===== config.mk =====
export PLATFORM = asap7
export DESIGN_NAME = updown_counter_flat
export DESIGN_NICKNAME = d
export VERILOG_FILES = /design/src/rtl/updown_counter_if.sv /design/src/rtl/updown_counter.sv /design/src/flat_wrapper.sv
export SDC_FILE = /design/constraint.sdc
export NUM_CORES = 1
export LEC_CHECK = 0
export BUFFER_PORTS_ARGS = -buffer_cell BUFx2_ASAP7_75t_R
export CAP_MARGIN = 5
export CORE_ASPECT_RATIO = 2
export CORE_UTILIZATION = 25
export CORNER = TC
export CTS_CLUSTER_SIZE = 24
export DETAILED_ROUTE_END_ITERATION = 8
export MAX_ROUTING_LAYER = M5
export PLACE_DENSITY = 0.47
export REMOVE_ABC_BUFFERS = 1
export SLEW_MARGIN = 20
export SYNTH_ARGS = -nofsm -noshare
export SYNTH_HDL_FRONTEND = slang
export SYNTH_SLANG_ARGS = --single-unit

===== constraint.sdc =====
# times in ps, capacitances in fF
create_clock -name clk -period 490 [get_ports clk]
set_clock_uncertainty 10 [all_clocks]
set_input_delay 98 -clock clk [delete_from_list [all_inputs] [get_ports clk]]
set_output_delay 98 -clock clk [all_outputs]
set_load 2 [all_outputs]

===== src/rtl/updown_counter_if.sv =====
// updown_counter_if: control/status bundle between a counter user (master) and the counter (slave)
interface updown_counter_if #(parameter int WIDTH = 8);
  logic             enable;
  logic             up_down;
  logic             mode;
  logic             load;
  logic [WIDTH-1:0] load_value;
  logic             clear_ovf;
  logic [WIDTH-1:0] count;
  logic             tc;
  logic             ovf;
  modport master (
    output enable, up_down, mode, load, load_value, clear_ovf,
    input  count, tc, ovf
  );
  modport slave (
    input  enable, up_down, mode, load, load_value, clear_ovf,
    output count, tc, ovf
  );
endinterface


===== src/rtl/updown_counter.sv =====
// updown_counter: modulus up/down counter with load, wrap/saturate, tc pulse and sticky ovf; COUNTER_PRESCALE_EN adds a step prescaler
module updown_counter #(
  parameter int WIDTH     = 8,
  parameter int MAX_VALUE = (1 << WIDTH) - 1,
  parameter int PRESCALE  = 4
) (
  input logic clk,
  input logic reset,
  updown_counter_if.slave bus
);
  localparam logic [WIDTH-1:0] MAXV = WIDTH'(MAX_VALUE);
  if (WIDTH < 2 || MAX_VALUE < 1 || longint'(MAX_VALUE) >= (longint'(1) << WIDTH) || PRESCALE < 2) begin : g_bad_params
    $error("updown_counter: illegal parameters");
  end
  logic [WIDTH-1:0] count_q, nxt, load_clip;
  logic             tc_q, ovf_q, step, at_lim, limit;
`ifdef COUNTER_PRESCALE_EN
  localparam int PW = $clog2(PRESCALE);
  localparam logic [PW-1:0] PLAST = PW'(PRESCALE - 1);
  logic [PW-1:0] pre_q;
  assign step = bus.enable && pre_q == PLAST;
  always_ff @(posedge clk or negedge reset)
    if (!reset) pre_q <= '0;
    else if (bus.load) pre_q <= '0;
    else if (bus.enable) pre_q <= step ? '0 : pre_q + 1'b1;
`else
  assign step = bus.enable;
`endif
  always_comb begin
    at_lim    = bus.up_down ? count_q == MAXV : count_q == '0;
    nxt       = bus.up_down ? (at_lim ? (bus.mode ? MAXV : '0) : count_q + 1'b1)
                            : (at_lim ? (bus.mode ? '0 : MAXV) : count_q - 1'b1);
    limit     = step && at_lim && !bus.load;
    load_clip = bus.load_value > MAXV ? MAXV : bus.load_value;
  end
  always_ff @(posedge clk or negedge reset)
    if (!reset) begin
      count_q <= '0;
      tc_q    <= 1'b0;
      ovf_q   <= 1'b0;
    end else begin
      count_q <= bus.load ? load_clip : step ? nxt : count_q;
      tc_q    <= limit;
      ovf_q   <= limit || (ovf_q && !bus.clear_ovf);
    end
  assign bus.count = count_q;
  assign bus.tc    = tc_q;
  assign bus.ovf   = ovf_q;
endmodule


===== src/flat_wrapper.sv =====
// flat-port wrapper written by rule: the top's interface ports become plain ports
module updown_counter_flat 
#(
  parameter int WIDTH     = 8,
  parameter int MAX_VALUE = (1 << WIDTH) - 1,
  parameter int PRESCALE  = 4
)
  (clk, reset, bus_enable, bus_up_down, bus_mode, bus_load, bus_load_value, bus_clear_ovf, bus_count, bus_tc, bus_ovf);
  updown_counter_if #(.WIDTH(WIDTH)) bus_i ();
  input logic clk;
  input logic reset;
  input wire logic [$bits(bus_i.enable)-1:0] bus_enable;
  input wire logic [$bits(bus_i.up_down)-1:0] bus_up_down;
  input wire logic [$bits(bus_i.mode)-1:0] bus_mode;
  input wire logic [$bits(bus_i.load)-1:0] bus_load;
  input wire logic [$bits(bus_i.load_value)-1:0] bus_load_value;
  input wire logic [$bits(bus_i.clear_ovf)-1:0] bus_clear_ovf;
  output wire logic [$bits(bus_i.count)-1:0] bus_count;
  output wire logic [$bits(bus_i.tc)-1:0] bus_tc;
  output wire logic [$bits(bus_i.ovf)-1:0] bus_ovf;
  assign bus_i.enable = bus_enable;
  assign bus_i.up_down = bus_up_down;
  assign bus_i.mode = bus_mode;
  assign bus_i.load = bus_load;
  assign bus_i.load_value = bus_load_value;
  assign bus_i.clear_ovf = bus_clear_ovf;
  assign bus_count = bus_i.count;
  assign bus_tc = bus_i.tc;
  assign bus_ovf = bus_i.ovf;
  updown_counter #(.WIDTH(WIDTH), .MAX_VALUE(MAX_VALUE), .PRESCALE(PRESCALE)) u_core (.clk(clk), .reset(reset), .bus(bus_i));
endmodule

After elaboration in Yosys (flattened, before gate mapping)
Index checks and enable logic that the tools add are counted.
{"block": "classes", "addsub": 2, "eq_ne": 1, "mux": 8, "n_reduce_logical": 8}
{"operator": "8-bit 2-to-1 mux", "n": 7}
{"operator": "8-bit by 1-bit adder with 8-bit output, second input constant", "n": 1}
{"operator": "8-bit equality test, second input constant", "n": 1}
{"operator": "8-bit logical NOT", "n": 1}
{"operator": "8-bit by 1-bit subtractor with 8-bit output, second input constant", "n": 1}
{"operator": "1-bit logical AND", "n": 3}
{"operator": "1-bit logical NOT", "n": 2}
{"operator": "2-bit nonzero test", "n": 1}
{"operator": "1-bit logical OR", "n": 1}
{"operator": "1-bit 2-to-1 mux", "n": 1}
{"block": "totals", "ff_bits": 10, "output_inout_bits": 10, "elab_cells": 22}

Logic depth before layout (Yosys ltp)
Gate-level depths: netlist of run 1.
{"block": "depth", "depth_word": 6, "depth_mapped": 5}

Worst setup path after synthesis of run 1
Ideal clock, no wire load.
{"block": "synth_path", "kind": "register to register", "start": "register u_core.count_q[1], in the netlist u_core.bus.count[1]", "end": "register u_core.count_q[2], in the netlist u_core.bus.count[2]", "setup_ps": 8.7, "t_arrival_ps": 238.5, "required_time_ps": 471.3, "slack_ps": 232.8, "path_stages_with_launch": 6, "path_buffers": 1, "period_less_slack_ps": 257.2, "cell_sequence": "DFFASRHQNx1 > BUFx6f > OR4x1 > OR3x1 > OA211x2 > OA222x2"}
{"block": "synth_between", "elab_chain_cells": 6}
{"item": "start, declared", "line": "updown_counter.sv:15", "source": "logic [WIDTH-1:0] count_q, nxt, load_clip;"}
{"item": "start signal, assigned", "line": "updown_counter.sv:42", "source": "count_q <= bus.load ? load_clip : step ? nxt : count_q;"}
{"item": "branches (longest 3 deep; another with 8-bit by 1-bit subtractor with 8-bit output)"}
{"item": "8-bit 2-to-1 mux *", "line": "updown_counter.sv:31", "source": "nxt = bus.up_down ? (at_lim ? (bus.mode ? MAXV : '0) : count_q + 1'b1)"}
{"item": "8-bit 2-to-1 mux * (2 in series)", "line": "updown_counter.sv:42"}
Mark *: on every way between the ends. The select of a mux whose other input is x is not followed.
A chain may end at the register's enable or synchronous reset.

Worst setup path in the final report of run 1
{"block": "layout_path", "start": "register u_core.count_q[1], in the netlist u_core.bus.count[1]", "end": "output bus_count[1]"}
{"item": "end, declared", "line": "flat_wrapper.sv:18", "source": "output wire logic [$bits(bus_i.count)-1:0] bus_count;"}
No word-level cell between the ends.

==> impl_metrics.env, run 1 <==
export IMPL_grt_usage_pct=6.338
export IMPL_num_rows=41
export IMPL_synth_top_cell_by_area="DFFASRHQNx1"
export IMPL_cp_start_kind="flip-flop"
export IMPL_hold_viol=0
export IMPL_maxCapViolCount=0
export IMPL_post_cts_resized=0
export IMPL_wl_per_cell_um=1.670
export IMPL_worstSetupPathType="reg2out"
export IMPL_portBuffers=24
export IMPL_synth_avg_cell_area_um2=0.1286
export IMPL_die_h_um=13.20
export IMPL_synth_warnings=1
export IMPL_avgViaCountPerCell=5.209
export IMPL_crit_chain="INVx1 -> BUFx2"
export IMPL_tightest_slew_ps=100.6
export IMPL_grt_overflow=0
export IMPL_slew_headroom_pct=68.56
export IMPL_synth_cell_type_count=34
export IMPL_htreeDepth=1
export IMPL_cts_tree="built"
export IMPL_crit_start="u_core.bus.count[1]"
export IMPL_cts_setup_buffers=0
export IMPL_p_leak_nw=11.41
export IMPL_place_inst=226
export IMPL_setup_viol=0
export IMPL_finalCritPeriodShare_pct=64.55
export IMPL_insertedDiodeCount=0
export IMPL_place_gp_congestion=0.4939
export IMPL_wl_m2_um=109
export IMPL_r2r_setup_slack_ps=195
export IMPL_dieArea_um2=100.3
export IMPL_syn_to_final_growth_pct=25.37
export IMPL_ys_seq_elements=10
export IMPL_critPathRequiredTime_ps=382
export IMPL_hpwlAfterDp_um=328
export IMPL_routed_wl_m3_um=237
export IMPL_dieWidth_um=7.601
export IMPL_fin_nets=164
export IMPL_utilization_pct=31.94
export IMPL_worst_r2r_cell_count=4
export IMPL_cp_slowest_cell="DFFASRHQNx1"
export IMPL_end_kind="output port"
export IMPL_power_density_mw_per_mm2=4645
export IMPL_drive_gt1_share_pct=37.16
export IMPL_synth_top_area_share_pct=24.16
export IMPL_io_pins=25
export IMPL_finalCriticalPeriod_ps=316.3
export IMPL_crit_arrival_ps=208
export IMPL_clock_sinks=10
export IMPL_ys_seq_area_share_pct=24.16
export IMPL_cpPeakStageDelay_ps=91
export IMPL_ff_latch_area_um2=3.791
export IMPL_clk_path_buf_depth=2
export IMPL_drt_iter0_markers=37
export IMPL_final_max_slew_viol_count=0
export IMPL_async_flop_share_pct=100.0
export IMPL_drt_first_pass_iters=2
export IMPL_max_freq_mhz=3162
export IMPL_crit_end="bus_count[1]"
export IMPL_synthCells=122
export IMPL_setup_tns_ps=0
export IMPL_worstHoldPathType="in2async"
export IMPL_vdd_drop_max_mv=2.814
export IMPL_grt_max_degree=15
export IMPL_syn_cell_area_um2=15.69
export IMPL_crit_reg2reg_launch="u_core.bus.count[0]"
export IMPL_synth_flop_cell="DFFASRHQNx1"
export IMPL_via_count=1198
export IMPL_rsz0062_at_grt="no"
export IMPL_path_max_fanout=10
export IMPL_finalPower_w=0.00009136
export IMPL_wl_um=384
export IMPL_wl_m4_um=9
export IMPL_grt_pass1_wl_um=599
export IMPL_fill_cells=362
export IMPL_status="complete, no violations"
export IMPL_root_buffer="BUFx4"
export IMPL_stdcell_count=230
export IMPL_drc_errors=0
export IMPL_cts_buffers=3
export IMPL_clock_latency_ps=48
export IMPL_antenna_left=0
export IMPL_holdWs_ps=38.04
export IMPL_ctsHoldBuffers=0
export IMPL_ys_top_cells_by_area="DFFASRHQNx1, XNOR2x2, INVx1"
export IMPL_multi_input_area_um2=10.07
export IMPL_clkTransAtPathRegs_ps=15
export IMPL_start_util_pct=25.48
export IMPL_grt_pass1_vias=1239
export IMPL_worstReg2RegEnd="u_core.bus.count[2]"
export IMPL_coreArea_um2=61.57
## cell usage after synthesis, drive strengths merged (4+ instances only)
cell type / n
AO21: 5
OA21: 5
BUF: 11
DFFASRHQN: 10
OR3: 7
NAND2: 6
AND4: 5
INV: 17
AO22: 4
NOR2: 5
XNOR2: 7
AND3: 4
OR4: 4
## routing by layer
layer / part of all wire, % / vias to the layer above / GRT usage (%)
M1: - / 480 / -
M2: 28 / 661 / 7.097
M3: 62 / 37 / 12.04
M4: 2.3 / 20 / 0.4928
M5: 7.3 / 0 / 3.540
M6: 0 / 0 / -
M7: 0 / - / -
## worst min-delay path by stage
| stage | start | end | slack (ps) | cells after the start |
|---|---|---|---|---|
| after floorplan | u_core.bus.ovf | u_core.bus.ovf | 65 | 2 |
| after global placement | u_core.bus.ovf | u_core.bus.ovf | 58 | 2 |
| after detailed placement | u_core.bus.ovf | u_core.bus.ovf | 58 | 2 |
| after CTS | reset | u_core.bus.count[6] | 38 | 1 |
| after global routing | reset | u_core.bus.count[6] | 38 | 1 |
| final | reset | u_core.bus.count[6] | 38 | 1 |
## flip-flops by register name, summed over array words and instances (netlist names)
signal,count
u_core.bus.tc,1
u_core.bus.count,8
u_core.bus.ovf,1
## area by class of cell
class / count / share of cell area, %
sequential: 10 / 19.27
tap: 82 / 12.16
timing repair buffer: 24 / 8.895
multi-input combinational: 83 / 51.22
tie: 10 / 2.224
clock buffer: 4 / 2.446
inverter: 17 / 3.781
## placed cells by master, fill, tap and decap left out, drive strengths merged, types with 2 or more instances in the layout
master,synthesis,final
AO221,3,3
OR4,4,4
AO22,4,4
AND3,4,4
NOR2,5,5
AO31,3,3
OA21,5,5
AO21,5,5
OR5,2,2
OR3,7,7
AND4,5,5
XNOR2,7,7
OAI21,3,3
BUF,11,28
AO211,2,2
NAND2,6,6
TIEHI,1,10
INV,17,17
AOI21,3,3
OA211,2,2
DFFASRHQN,10,10
OA31,2,2
AND2,3,3
## report_power, final
part	leakage (nW)	internal (W)	switching [W]
clock network	0.597	0.0000177	0.00000867
registers	1.67	0.0000212	0.00000749
logic	9.14	0.0000190	0.0000173
## logic make-up (layout without fill, tap and decap cells)
kind of cell	after synthesis	after routing	synth area share [%]
and+or+nand+nor	39	39	23.61
AOI/OAI and AO/OA	36	36	32.43
other	1	10	0.2788
DFF	10	10	24.16
buffers and inverters	28	45	11.34
xor gates and xnor gates	8	8	8.178
## through the flow
stage               cell area, µm²  worst slack, ps
floorplan                    15.05            218.5
global placement             19.19            187.0
detailed placement           19.19            184.9
CTS                          19.67            172.2
global route                 19.67            164.3
finish                       19.67            173.7
## critical path, delay by kind of cell, from the launching register on
kind     cells  cell delay [ps]
buf+inv      2               68
flops        1               91
Note: power is estimated with default switching activity, not from simulation.
==> run 2, diff against run 1 <==
==> constraint.sdc (replaced) <==
# times in ps, capacitances in fF
create_clock -name clk -period 300 [get_ports clk]
set_clock_uncertainty 10 [all_clocks]
set_input_delay 60 -clock clk [delete_from_list [all_inputs] [get_ports clk]]
set_output_delay 60 -clock clk [all_outputs]
set_load 2 [all_outputs]
==> run 2 against run 1 <==
Net effect: the run now ends with hold timing unresolved; largest power group unchanged; via count up 7.1%; combinational power up 92%; largest cell class unchanged; sequential share of layout area down 0.74 points.
==> impl_metrics.env, run 2 (synthesis gave the netlist of run 1 again) <==
export IMPL_end_kind="output port"
export IMPL_stdcell_area_um2=20.46
export IMPL_clk_path_buf_depth=2
export IMPL_grt_pass1_wl_um=606
export IMPL_start_util_pct=25.48
export IMPL_num_rows=41
export IMPL_io_pins=25
export IMPL_syn_to_final_growth_pct=30.39
export IMPL_finalCritPeriodShare_pct=94.22
export IMPL_cts_tree="built"
export IMPL_worstHoldPathType="in2async"
export IMPL_finalCriticalPeriod_ps=282.7
export IMPL_place_gp_congestion=0.4979
export IMPL_setup_viol=0
export IMPL_multi_input_area_um2=10.07
export IMPL_slew_headroom_pct=76.47
export IMPL_final_cell_mix="BUFx2, INVx1, DFFASRHQNx1, TIEHIx1, BUFx3"
export IMPL_max_freq_mhz=3538
export IMPL_antenna_left=0
export IMPL_clock_sinks=10
export IMPL_maxCapViolCount=0
export IMPL_drt_iter0_markers=52
export IMPL_violations="hold timing"
export IMPL_worstSetupPathType="reg2out"
export IMPL_hpwlAfterDp_um=343.3
export IMPL_wl_um=402
export IMPL_avgViaCountPerCell=5.368
export IMPL_setup_tns_ps=0
export IMPL_grt_pass1_vias=1243
export IMPL_dieArea_um2=100.3
export IMPL_portBuffers=24
export IMPL_global_route_usage_m2_pct=7.606
export IMPL_insertedDiodeCount=0
export IMPL_ctsHoldBuffers=0
export IMPL_cp_start_kind="flip-flop"
export IMPL_critPathRequiredTime_ps=230
export IMPL_coreArea_um2=61.57
export IMPL_crit_arrival_ps=213
export IMPL_grt_usage_pct=6.307
export IMPL_path_max_fanout=6
export IMPL_dieWidth_um=7.601
export IMPL_top_usage_layer="M3"
export IMPL_drc_errors=0
export IMPL_rsz0062_at_grt="no"
export IMPL_p_leak_nw=12.37
export IMPL_power_density_mw_per_mm2=7610
export IMPL_holdWs_ps=-0.02084
export IMPL_worst_r2r_cell_count=4
export IMPL_root_buffer="BUFx4"
export IMPL_drt_first_pass_iters=3
export IMPL_dpl_cell_area_um2=19.97
export IMPL_tightest_slew_ps=75.28
export IMPL_cts_buffers=3
export IMPL_final_common_cell="BUFx2"
export IMPL_hold_viol=1
export IMPL_drive_gt1_share_pct=40.76
export IMPL_fin_nets=173
export IMPL_vdd_drop_max_mv=2.553
export IMPL_fill_cells=328
export IMPL_wl_per_cell_um=1.682
export IMPL_via_count=1283
export IMPL_grt_max_degree=14
export IMPL_ff_latch_area_um2=3.791
export IMPL_largest_reg_flops=8
export IMPL_post_cts_resized=0
export IMPL_cts_setup_buffers=0
export IMPL_use_m3_pct=12.40
export IMPL_die_h_um=13.20
export IMPL_final_max_slew_viol_count=0
export IMPL_htreeDepth=1
export IMPL_grt_overflow=0
export IMPL_clock_latency_ps=48
export IMPL_use_m4_pct=0.2875
export IMPL_clkTransAtPathRegs_ps=17
export IMPL_status="finished with violations"
## run 2: cell types whose count changed in the layout (fill, tap and decap cells not counted)
| cell | before | now |
|---|---|---|
| BUFx3 | 0 | 9 |
## run 2: where the power goes
part | leakage [nW] | internal, W | total, W | switching, W
logic | 10.1 | 0.0000356 | 0.0000696 | 0.0000339
registers | 1.67 | 0.0000345 | 0.0000420 | 0.00000746
clock network | 0.597 | 0.0000290 | 0.0000441 | 0.0000151
## run 2: area by class of cell
type                    count  share of cell area, %
clock buffers               4                  2.352
inverters                  17                  3.635
multi-input cells          83                  49.25
flip-flops and latches     10                  18.53
well taps                  82                  11.69
tie cells                  10                  2.138
repair buffers             33                  12.40
## run 2: worst paths after layout
| check | from | to | slack [ps] |
|---|---|---|---|
| worst min-delay path | reset | u_core.bus.count[6] | -0.02 |
| max in group asynchronous | reset | u_core.bus.tc | 265 |
| worst max register to register | u_core.bus.count[3] | u_core.bus.count[2] | 23 |
| worst min register to register | u_core.bus.ovf | u_core.bus.ovf | 57 |
| worst max-delay path | u_core.bus.count[1] | bus_count[1] | 17 |
| min in group clk | bus_clear_ovf | u_core.bus.ovf | 25 |
## run 2: worst max-delay path, cell delays in order, from the launching register on
cell and delay (ps):
DFFASRHQNx1 81, BUFx3 35, INVx1 20, BUFx2 27
## run 2: per-layer routing
layer	part of all wire, %	vias to the layer above	wire length [µm]
M4	2.5	21	10
M2	30	716	119
M5	6.0	0	24
M3	61	48	247
M6	0	0	0
M7	0	-	0
M1	-	498	-
## run 2: stage by stage
stage	util, %	setup slack (ps)	instances	power [W]	hold slack [ps]
detailed placement	32.44	25.89	235	0.0001123	54.40
floorplan	-	28.46	120	0.00008953	28.84
finish	33.22	17.33	239	0.0001557	-0.02084
global route	33.22	12.73	239	0.0001608	0.7504
CTS	33.22	18.34	239	0.0001563	0.6375
global placement	32.44	26.40	235	0.0001124	53.92
